File: config.mk
export PLATFORM = asap7
export DESIGN_NAME = burst_grant_arbiter
export DESIGN_NICKNAME = d
export VERILOG_FILES = /design/src/rtl/burst_grant_arbiter.sv
export SDC_FILE = /design/constraint.sdc
export NUM_CORES = 1
export LEC_CHECK = 0
export ABC_AREA = 1
export BUFFER_PORTS_ARGS = -buffer_cell BUFx3_ASAP7_75t_R
export CORE_MARGIN = 1.5
export CORE_UTILIZATION = 46
export CORNER = TC
export CTS_BUF_LIST = BUFx8_ASAP7_75t_R
export DETAILED_ROUTE_END_ITERATION = 8
export MAX_ROUTING_LAYER = M5
export PLACE_DENSITY_LB_ADDON = 0.1
export SETUP_SLACK_MARGIN = 20.0
export SLEW_MARGIN = 10
export SYNTH_ARGS = -nofsm -noshare
export SYNTH_HDL_FRONTEND = slang
export SYNTH_SLANG_ARGS = --single-unit
File: constraint.sdc
# times in ps, capacitances in fF
create_clock -name clk -period 350 [get_ports clk]
set_input_delay 52.5 -clock clk [delete_from_list [all_inputs] [get_ports clk]]
set_output_delay 52.5 -clock clk [all_outputs]
set_load 5 [all_outputs]
File: src/rtl/burst_grant_arbiter.sv
// burst_grant_arbiter
// Round-robin arbiter that hands a shared resource to one requester for an
// uninterrupted window of BURST_LEN cycles. The owner must keep its request
// high for the whole window; dropping it early aborts the burst. Completed
// and aborted bursts are reported with one-cycle pulses, and at least one idle
// cycle always separates two bursts.
// Optional embedded properties: define BURST_GRANT_ARBITER_SVA_EN.

module burst_grant_arbiter #(
    parameter int NUM_REQ   = 4,
    parameter int BURST_LEN = 5,
    localparam int OW = (NUM_REQ   > 1) ? $clog2(NUM_REQ)   : 1,
    localparam int CW = (BURST_LEN > 1) ? $clog2(BURST_LEN) : 1
) (
    input  logic               clk,
    input  logic               rst_n,
    input  logic [NUM_REQ-1:0] req,
    output logic [NUM_REQ-1:0] gnt,
    output logic [OW-1:0]      owner,
    output logic               busy,
    output logic               burst_done,
    output logic               burst_abort
);

    typedef enum logic [0:0] {
        ST_IDLE  = 1'b0,
        ST_GRANT = 1'b1
    } state_t;

    localparam logic [OW-1:0] OWNER_ONE  = OW'(1);
    localparam logic [OW-1:0] OWNER_LAST = OW'(NUM_REQ - 1);
    localparam logic [CW-1:0] CNT_ONE    = CW'(1);
    localparam logic [CW-1:0] CNT_LAST   = CW'(BURST_LEN - 1);

    state_t               state_q, state_d;
    logic [NUM_REQ-1:0]   gnt_q,   gnt_d;
    logic [OW-1:0]        owner_q, owner_d;
    logic [OW-1:0]        ptr_q,   ptr_d;
    logic [CW-1:0]        cnt_q,   cnt_d;
    logic                 busy_q,  busy_d;
    logic                 done_q,  done_d;
    logic                 abort_q, abort_d;

    logic                 found_s;
    logic [OW-1:0]        winner_s;
    logic [OW-1:0]        idx_s;
    logic [OW-1:0]        next_ptr_s;

    // One-hot decode of a requester index.
    function automatic logic [NUM_REQ-1:0] onehot(input logic [OW-1:0] idx);
        logic [NUM_REQ-1:0] vec;
        vec      = {NUM_REQ{1'b0}};
        vec[idx] = 1'b1;
        return vec;
    endfunction

    // Round-robin search: first set request at ptr, ptr+1, ... wrapping.
    always_comb begin
        found_s  = 1'b0;
        winner_s = {OW{1'b0}};
        idx_s    = {OW{1'b0}};
        for (int i = 0; i < NUM_REQ; i++) begin
            idx_s = OW'((int'(ptr_q) + i) % NUM_REQ);
            if (req[idx_s] && !found_s) begin
                found_s  = 1'b1;
                winner_s = idx_s;
            end else begin
                // an earlier hit (or no request here) keeps the current winner
                winner_s = winner_s;
            end
        end
    end

    // Pointer moves just past the finishing owner, wrapping at the top index.
    always_comb begin
        if (owner_q == OWNER_LAST) begin
            next_ptr_s = {OW{1'b0}};
        end else begin
            next_ptr_s = owner_q + OWNER_ONE;
        end
    end

    // Next-state and output logic; abort takes priority over completion.
    always_comb begin
        state_d = state_q;
        gnt_d   = gnt_q;
        owner_d = owner_q;
        ptr_d   = ptr_q;
        cnt_d   = cnt_q;
        done_d  = 1'b0;
        abort_d = 1'b0;
        case (state_q)
            ST_IDLE: begin
                if (found_s) begin
                    gnt_d   = onehot(winner_s);
                    owner_d = winner_s;
                    cnt_d   = {CW{1'b0}};
                    state_d = ST_GRANT;
                end else begin
                    gnt_d   = {NUM_REQ{1'b0}};
                end
            end
            ST_GRANT: begin
                if (!req[owner_q]) begin
                    gnt_d   = {NUM_REQ{1'b0}};
                    abort_d = 1'b1;
                    ptr_d   = next_ptr_s;
                    state_d = ST_IDLE;
                end else if (cnt_q == CNT_LAST) begin
                    gnt_d   = {NUM_REQ{1'b0}};
                    done_d  = 1'b1;
                    ptr_d   = next_ptr_s;
                    state_d = ST_IDLE;
                end else begin
                    cnt_d   = cnt_q + CNT_ONE;
                end
            end
            default: begin
                gnt_d   = {NUM_REQ{1'b0}};
                state_d = ST_IDLE;
            end
        endcase
        busy_d = (state_d == ST_GRANT);
    end

    // State and registered outputs; asynchronous clear on rst_n low.
    always_ff @(posedge clk or negedge rst_n) begin
        if (!rst_n) begin
            state_q <= ST_IDLE;
            gnt_q   <= {NUM_REQ{1'b0}};
            owner_q <= {OW{1'b0}};
            ptr_q   <= {OW{1'b0}};
            cnt_q   <= {CW{1'b0}};
            busy_q  <= 1'b0;
            done_q  <= 1'b0;
            abort_q <= 1'b0;
        end else begin
            state_q <= state_d;
            gnt_q   <= gnt_d;
            owner_q <= owner_d;
            ptr_q   <= ptr_d;
            cnt_q   <= cnt_d;
            busy_q  <= busy_d;
            done_q  <= done_d;
            abort_q <= abort_d;
        end
    end

    assign gnt         = gnt_q;
    assign owner       = owner_q;
    assign busy        = busy_q;
    assign burst_done  = done_q;
    assign burst_abort = abort_q;

`ifdef BURST_GRANT_ARBITER_SVA_EN
    
    

    

    for (genvar g = 0; g < NUM_REQ; g++) begin : g_drop
        
    end

    

    

    
    
`else
    // Properties compiled out; behaviour is unchanged.
`endif

endmodule

== After elaboration in Yosys (flattened, before gate mapping) ==
Index checks and enable logic that the tools add are counted.

* Memories: 0
* Flip-flop bits (word level): 14
* Bits in latches: 0
* RAM bits: 0
* Bits in read-only memories: 0

* Add/subtract/negate cells: 5
* Divide/modulo/power cells: 0
* Reduce and logical (&&, ||, !) cells: 10
* Magnitude comparators: 7
* Equal/unequal tests: 7
* Bitwise operators: 1
* $mul: 0
* Shifts and indexed selects: 0
* Muxes and demuxes: 40

{| class="wikitable"
|+ Operators by type and width
! kind !! count
|-
| $lt A2 B3 Y1 const B || 6
|-
| $mux W1 || 18
|-
| $mux W2 || 7
|-
| $mux W4 || 3
|-
| $bmux W1 S2 || 5
|-
| $mux W3 || 3
|-
| $pmux W4 S2 || 1
|-
| $pmux W3 S2 || 1
|-
| $add A2 B1 Y2 const B || 2
|-
| $add A2 B2 Y2 const B || 2
|-
| $logic_and A1 B1 Y1 || 4
|-
| $ne A2 B1 Y1 const B || 2
|-
| $ne A2 B2 Y1 const B || 2
|-
| $reduce_and A2 Y1 || 2
|-
| $add A3 B1 Y3 const B || 1
|-
| $eq A3 B3 Y1 const B || 1
|-
| $logic_not A1 Y1 || 3
|-
| $ne A3 B2 Y1 const B || 1
|-
| $reduce_and A3 Y1 || 1
|-
| $demux W1 S2 || 1
|-
| $eq A2 B2 Y1 const B || 1
|-
| $ge A2 B1 Y1 const B || 1
|-
| $pmux W1 S2 || 1
|-
| $not A1 Y1 || 1
|}

== Logic depth before layout (Yosys ltp) ==
Gate-level depths: netlist of run 1.

* Word-level depth: 18
* Gate-level depth with buffers: 10
* Gate-level depth less buffers: 9

== Worst setup path after synthesis of run 1 ==
OpenSTA, ideal clock, no wires.

* Kind: flip-flop to flip-flop
* Start point: register ptr_q[0]
* End point: register gnt_q[2] (netlist: gnt[2])
* Path buffers: 2
* Setup time: 26.4 ps
* Setup slack: 78.4 ps
* Stages on the path, launching flop included: 10
* Arrival time: 245.3 ps
* Required time: 323.6 ps
* Path through: DFFASRHQNx1 -> BUFx6f -> BUFx12f -> XOR2x2 -> OAI21x1 -> AOI21x1 -> AOI21x1 -> INVx2 -> AOI21x1 -> OAI21x1

* Cells in the longest elaborated chain, start to end: 18

{| class="wikitable"
|+ RTL lines
! item !! line !! text
|-
| from (decl) || 38 || <nowiki>logic [OW-1:0] ptr_q, ptr_d;</nowiki>
|-
| from (signal assigned) || 132 || <nowiki>ptr_q <= {OW{1'b0}};</nowiki>
|-
| from (signal assigned) || 141 || <nowiki>ptr_q <= ptr_d;</nowiki>
|-
| parallel branches: the longest is 16 deep, another holds $lt A2 B3 Y1 || - ||
|-
| $mux W4 (*) || 94 || <nowiki>if (found_s) begin</nowiki>
|-
| $pmux W4 S2 (*) || 92 || <nowiki>case (state_q)</nowiki>
|-
| to (signal assigned) || 130 || <nowiki>gnt_q <= {NUM_REQ{1'b0}};</nowiki>
|-
| to (signal assigned) || 139 || <nowiki>gnt_q <= gnt_d;</nowiki>
|-
| to (decl) || 36 || <nowiki>logic [NUM_REQ-1:0] gnt_q, gnt_d;</nowiki>
|}

Every way passes the cells marked *. The select of a mux whose other input is x is not followed.
A chain may end at the register's enable or synchronous reset.

== Worst setup path after layout of run 1 ==
* Start point: register ptr_q[0]
* End point: register gnt_q[3] (netlist: gnt[3])

The elaborated chain is that of the path after synthesis.

==> metrics.yaml, run 1 <==
outcome: "complete, no violations"
pre_cts_ws_ps: 46.9
cts_setup_buffers: 0
netlist_area_um2: 17.4
cp_data_arrival_time_ps: 322
cts_tree: "done"
timing.setup.tns_ps: 0
slew_headroom: 0.794
gp_congestion: 0.519
fin_crit_sh: 0.849
p_leak_nw: 13.5
rsz0062_at_grt: "no"
setup_slack_ps: 52.8
final_area_um2: 20.7
critPathMaxFanout: 11
syn_inst: 141
dpl_cell_area_um2: 20.0
fmax_ghz: 3.36
yosysUniqueCellTypes: 25
async_flop_share: 1.00
grt_usage: 0.0590
hpwl_um: 244
worst_slew_pin_slew_ps: 65.8
ys_ff_latch: 14
overflow: 0
clkTransAtPathRegs_ps: 13
dieWidth_um: 9.16
cts_buffers: 3
ir_worst_vdd_mv: 6.23
synth_warnings: 1
synth_most_common_cell: "NAND2x1"
cts_resized: 0
cp_data_required_time_ps: 375
cts_sinks: 14
synth_top_area_cell: "DFFASRHQNx1"
wirelength_um: 280
p_per_area_mw_per_mm2: 23700
end_kind: "flop"
root_buffer: "BUFx8"
rows: 22
dieArea_um2: 83.8
hold_path_class: "in2async"
final.min_clock_period_ps: 297
diodes: 0
firstDrtPassIters: 2
finalSetupViolCount: 0
viasPerCell: 5.40
port_buffers: 14
drc: 0
fin_nets: 176
grt_pass1_vias: 1092
area_delta_synth_final_pct: 18.9
synth_top_cells_by_count: "NAND2x1, INVx1, OAI21x1"
io_pins: 15
cts_max_path_buffers: 2
final_hold_viol_count: 0
skew_ps: 1.37
crit_type: "reg2reg"
syn_avg_cell_area_um2: 0.124
grt_max_degree: 15
wl_per_cell_um: 1.31
slew_viol_final: 0
synth_area_leaders: "DFFASRHQNx1, OAI21x1, NAND2x1, NOR2x1, AOI21x1"
vias: 1150
ant_nets: 0
start_util: 0.481
drv_cap: 0
die_h_um: 9.16
holdBufCountCts: 0
drive_gt1_frac: 0.237
yosysSeqAreaShare: 0.304
coreArea_um2: 36.2
clk_latency_ps: 43
drt-initial-drc-count: 27
cts.htree.levels: 1
crit_path_start_kind: "flop"
synth_top_area_share: 0.304
synth-main-ff-cell: "DFFASRHQNx1"
grt_pass1_wl_um: 505
## area by class of cell
cell class,count,area [µm²]
clock buffer,4,0.700
fill,209,15.5
inverter,23,1.09
multi-input combinational,99,10.4
sequential,14,5.31
tap,44,1.28
tie,14,0.612
timing repair buffer,15,1.31
## critical path, stage by stage (launching register included)
cell         delay [ps]
DFFASRHQNx1          75
BUFx3                41
NOR2x1               25
NOR2x1               26
NOR2x1               22
AO21x2               37
INVx3                16
NAND3x1              20
OAI21x1              15
## kinds of logic (layout without fill, tap and decap cells)
group	after synthesis	in the layout	synth area share
AND/OR/NAND/NOR	60	60	0.341
AO/OA/AOI/OAI	36	36	0.229
buffers and inverters	27	42	0.0953
flip-flops	14	14	0.304
XOR/XNOR	3	3	0.0276
other	1	14	0.00251
## worst paths after layout
check,from,end,slack (ps),cells after the start
min in group clk,req[3],burst_abort,59,4
setup / recovery,ptr_q[0],gnt[3],53,8
hold reg to reg,cnt_q[1],cnt_q[1],65,1
hold / removal,rst_n,gnt[1],7,1
setup reg to reg,ptr_q[0],gnt[3],53,8
max in group asynchronous,rst_n,ptr_q[0],330,1
## sequential cells by signal (all words and copies together) (netlist names)
name	cells
gnt	4
cnt_q	3
owner	2
ptr_q	2
burst_abort	1
burst_done	1
busy	1
## layer usage
layer,track usage,routed length (µm)
M7,-,0
M6,-,0
M5,0.0148,12
M4,0.0219,20
M3,0.0819,129
M2,0.103,118
## through the flow
| stage | hold slack [ps] | util | instances | total power, mW |
|---|---|---|---|---|
| after floorplan | 31.3 | - | 154 | 0.410 |
| after CTS | 8.03 | 0.572 | 213 | 0.495 |
| after detailed placement | 54.6 | 0.553 | 209 | 0.440 |
| final | 7.41 | 0.572 | 213 | 0.491 |
| after global placement | 54.0 | 0.553 | 209 | 0.438 |
| after global routing | 6.76 | 0.572 | 213 | 0.515 |
## placed cells by master, fill, tap and decap left out, types with 4 or more instances in the layout
master / count
BUFx8: 4
TIEHIx1: 14
AO21x1: 6
BUFx3: 15
DFFASRHQNx1: 14
NAND2x1: 24
OAI21x1: 19
NAND2x2: 5
AOI21x1: 9
AND2x2: 5
INVx1: 19
NOR2x1: 17
## power by group
part           switching, mW  leakage (nW)  internal [mW]  total [mW]
Combinational          0.225          10.3          0.120       0.345
Sequential            0.0217          2.28         0.0695      0.0912
Clock                 0.0166         0.955         0.0386      0.0552
Note: power is estimated with default switching activity, not from simulation.
==> run 2: changes to the inputs <==
clock period = 300 ps   (was 350 ps; I/O delays follow)
==> metrics.yaml, run 2 (same netlist as run 1, synthesis figures left out) <==
worst_slew_pin_slew_ps: 65.0
port_buffers: 14
cts_sinks: 14
slew_headroom: 0.797
grt_pass1_wl_um: 516
cts_buffers: 3
io_pins: 15
final_common_cell: "BUFx3"
total_power_uw: 625
end_kind: "flop"
m3_length_um: 150
finalSetupViolCount: 0
crit_path_start_kind: "flop"
dieWidth_um: 9.16
diodes: 0
start_util: 0.481
final_hold_viol_count: 0
wirelength_um: 301
hpwl_um: 258
m2Wirelength_um: 119
p_per_area_mw_per_mm2: 28200
cts_tree: "done"
grt_usage: 0.0598
rsz0062_at_grt: "yes"
slew_viol_final: 0
r2r_cells: 8
endpoint: "owner[1]"
firstDrtPassIters: 3
cts_max_path_buffers: 2
clkTransAtPathRegs_ps: 13
wl_m4_um: 19
cp_data_required_time_ps: 325
routed.top_layer: "M5"
drive_gt1_frac: 0.299
drc: 0
fin_nets: 191
fin_crit_sh: 0.926
p_leak_nw: 15.4
grt_pass1_vias: 1194
cp_data_arrival_time_ps: 303
ir_worst_vdd_mv: 7.26
root_buffer: "BUFx8"
outcome: "complete, no violations"
die_h_um: 9.16
hold_path_class: "in2async"
skew_ps: 1.34
cts_resized: 0
fmax_ghz: 3.60
r2r-start: "ptr_q[0]"
grt_max_degree: 15
mostFrequentLayoutCells: "BUFx3, NAND2x1, INVx1, OAI21x1, NOR2x1"
vias: 1230
critPathMaxFanout: 6
drv_cap: 0
viasPerCell: 5.39
final.min_clock_period_ps: 278
coreArea_um2: 36.2
drt-initial-drc-count: 32
area_delta_synth_final_pct: 27.0
timing.setup.tns_ps: 0
largest_reg_flops: 4
startpoint: "ptr_q[0]"
rows: 22
worstReg2RegEnd: "owner[1]"
cts.htree.levels: 1
ant_nets: 0
dieArea_um2: 83.8
overflow: 0
crit_type: "reg2reg"
clk_latency_ps: 43
wl_per_cell_um: 1.32
rrSetupSlack_ps: 22
gp_congestion: 0.535
## run 2: layer usage
layer  up-vias  GRT usage
M1         509          -
M2         670      0.102
M3          38     0.0899
M4          13     0.0181
M5           0     0.0133
M6           0          -
M7           -          -
## run 2: through the flow
step | utilization | setup WS, ps | cell area, µm² | hold WS, ps | instances
global route | 0.611 | 13.5 | 22.1 | 16.4 | 228
CTS | 0.592 | 20.1 | 21.4 | 15.5 | 220
finish | 0.611 | 22.2 | 22.1 | 14.9 | 228
detailed placement | 0.562 | 11.3 | 20.4 | 46.1 | 212
floorplan | - | 28.4 | 18.0 | 23.8 | 154
global placement | 0.562 | 11.9 | 20.4 | 46.6 | 212
## run 2: how the worst min path moves through the flow
stage	end	slack (ps)	depth (start not counted)
after detailed placement	gnt[0]	46	1
after floorplan	burst_abort	24	0
after global routing	gnt[0]	16	2
final	gnt[0]	15	2
after global placement	gnt[0]	47	1
after CTS	gnt[0]	16	2
## run 2: timing repair
action                                  4_1_cts  5_1_grt
hold buffers                                  1        0
endpoints found under the setup margin        5        7
endpoints found under the hold margin         2        0
pin swaps                                     0       15
setup buffers                                 3        8
## run 2: final cells by class
cell class | count | area [µm²]
Timing Repair Buffer | 30 | 2.73
Tie cell | 14 | 0.612
Multi-Input combinational cell | 99 | 10.4
Fill cell | 188 | 14.1
Sequential cell | 14 | 5.31
Inverter | 23 | 1.09
Clock buffer | 4 | 0.700
Tap cell | 44 | 1.28
## run 2: worst max-delay path: stages (launching register included)
cell and delay, ps:
DFFASRHQNx1 74, BUFx6f 31, XOR2x2 43, OAI21x1 23, AOI21x1 20, AOI21x1 20, INVx2 11, AOI21x1 18
AOI21x1 17
## run 2: report_power, final
part	leakage [nW]	total, mW	internal (mW)	switching, mW
Sequential	2.28	0.103	0.0811	0.0220
Clock	0.955	0.0638	0.0450	0.0188
Combinational	12.1	0.459	0.180	0.278
Total	15.4	0.625	0.306	0.319
==> run 3: changes to the inputs <==
REMOVE_ABC_BUFFERS = 1   (was unset)
==> metrics.yaml, run 3 (same netlist as run 1, synthesis figures left out) <==
grt_max_degree: 15
fin_nets: 195
ant_nets: 0
clk_latency_ps: 43
wl_m4_um: 22
final.min_clock_period_ps: 280
cts_max_path_buffers: 2
drt-initial-drc-count: 17
clockPowerShare: 0.093
cts_tree: "done"
port_buffers: 14
final_common_cell: "BUFx3"
firstDrtPassIters: 2
vias: 1320
fillers: 187
drv_cap: 0
pre_cts_ws_ps: 3.48
mostFrequentLayoutCells: "BUFx3, OAI21x1, INVx1"
final_hold_viol_count: 0
crit_path_start_kind: "flop"
setup_slack_ps: 20.5
cts_sinks: 14
post-place-cells: 211
drive_gt1_frac: 0.378
hold_slack_ps: 0.321
p_int_uw: 331
grt_pass1_vias: 1182
fin_crit_sh: 0.932
hold_path_class: "in2async"
slew_headroom: 0.813
diodes: 0
grt_usage: 0.0634
hpwl_um: 256
coreArea_um2: 36.2
critPathMaxFanout: 4
worst_slew_pin_slew_ps: 59.9
drc: 0
wl_per_cell_um: 1.49
root_buffer: "BUFx8"
crit_type: "reg2reg"
outcome: "complete, no violations"
io_pins: 15
area_delta_synth_final_pct: 34.7
skew_ps: 1.13
wirelength_um: 346
dieWidth_um: 9.16
gp_congestion: 0.537
viasPerCell: 5.69
rows: 22
routed.top_layer: "M5"
ir_worst_vdd_mv: 7.81
overflow: 0
cp_data_arrival_time_ps: 304
m2Wirelength_um: 129
dieArea_um2: 83.8
grt_pass1_wl_um: 530
p_leak_nw: 17.0
slew_viol_final: 0
cts_buffers: 3
rsz0062_at_grt: "yes"
die_h_um: 9.16
end_kind: "flop"
cts.htree.levels: 1
fmax_ghz: 3.58
cp_data_required_time_ps: 325
switching_share: 0.515
finalSetupViolCount: 0
pwr-share-comb: 0.759
clkTransAtPathRegs_ps: 12
pwr-share-seq: 0.148
start_util: 0.481
largest_reg_flops: 4
p_per_area_mw_per_mm2: 29000
m3_length_um: 188
stdcell_count: 232
p_switching_uw: 351
run 3: layout make-up:
type | count | area, µm² | share of cell area
inverter | 23 | 1.18 | 0.0503
sequential | 14 | 5.31 | 0.226
clock buffer | 4 | 0.700 | 0.0298
timing repair buffer | 34 | 3.27 | 0.139
tap | 44 | 1.28 | 0.0546
multi-input combinational | 99 | 11.1 | 0.474
tie | 14 | 0.612 | 0.0261
run 3: path summary, 6_finish.rpt:
| path | start | end | slack (ps) | depth (start not counted) |
|---|---|---|---|---|
| setup / recovery | ptr_q[0] | gnt[3] | 20 | 8 |
| hold / removal | rst_n | burst_done | 0.3 | 1 |
| setup reg to reg | ptr_q[0] | gnt[3] | 20 | 8 |
| hold reg to reg | cnt_q[1] | cnt_q[1] | 65 | 1 |
| max in group asynchronous | rst_n | ptr_q[0] | 289 | 1 |
| min in group clk | req[3] | burst_abort | 54 | 4 |
run 3: routing by layer:
layer,GRT usage,up-vias
M4,0.0152,8
M1,-,516
M6,-,0
M7,-,-
M5,0.0118,0
M3,0.103,61
M2,0.104,735
run 3: per-stage QoR:
stage                     utilization  power [mW]  instance area [µm²]  TNS, ps
final                           0.648       0.682                 23.5        0
after detailed placement        0.559       0.523                 20.3        0
after CTS                       0.597       0.611                 21.7        0
after floorplan                     -       0.457                 17.4     -189
after global placement          0.559       0.520                 20.3        0
after global routing            0.648       0.706                 23.5        0
run 3: worst max-delay path, stage by stage (launching register included):
cell	delay, ps
DFFASRHQNx1	65
BUFx3	30
XOR2x2	45
OAI21x1	23
AOI21x1	25
AOI21x1	23
INVx2	12
AOI21x1	19
OAI21x1	16
run 3: power groups by stage:
stage          Combinational, mW  Clock (mW)  Sequential [mW]
2_1_floorplan              0.345           0            0.112
3_3_place_gp               0.417           0            0.102
3_5_place_dp               0.421           0            0.102
4_1_cts                    0.445      0.0644            0.101
5_1_grt                    0.538      0.0658            0.102
6_report                   0.517      0.0636            0.101
run 3: timing repair:
action | CTS | global route
hold buffers | 0 | 0
setup buffers | 7 | 9
setup endpoints to repair | 6 | 7
pin swaps | 3 | 22
gates resized for setup | 1 | 22
gates cloned | 0 | 1
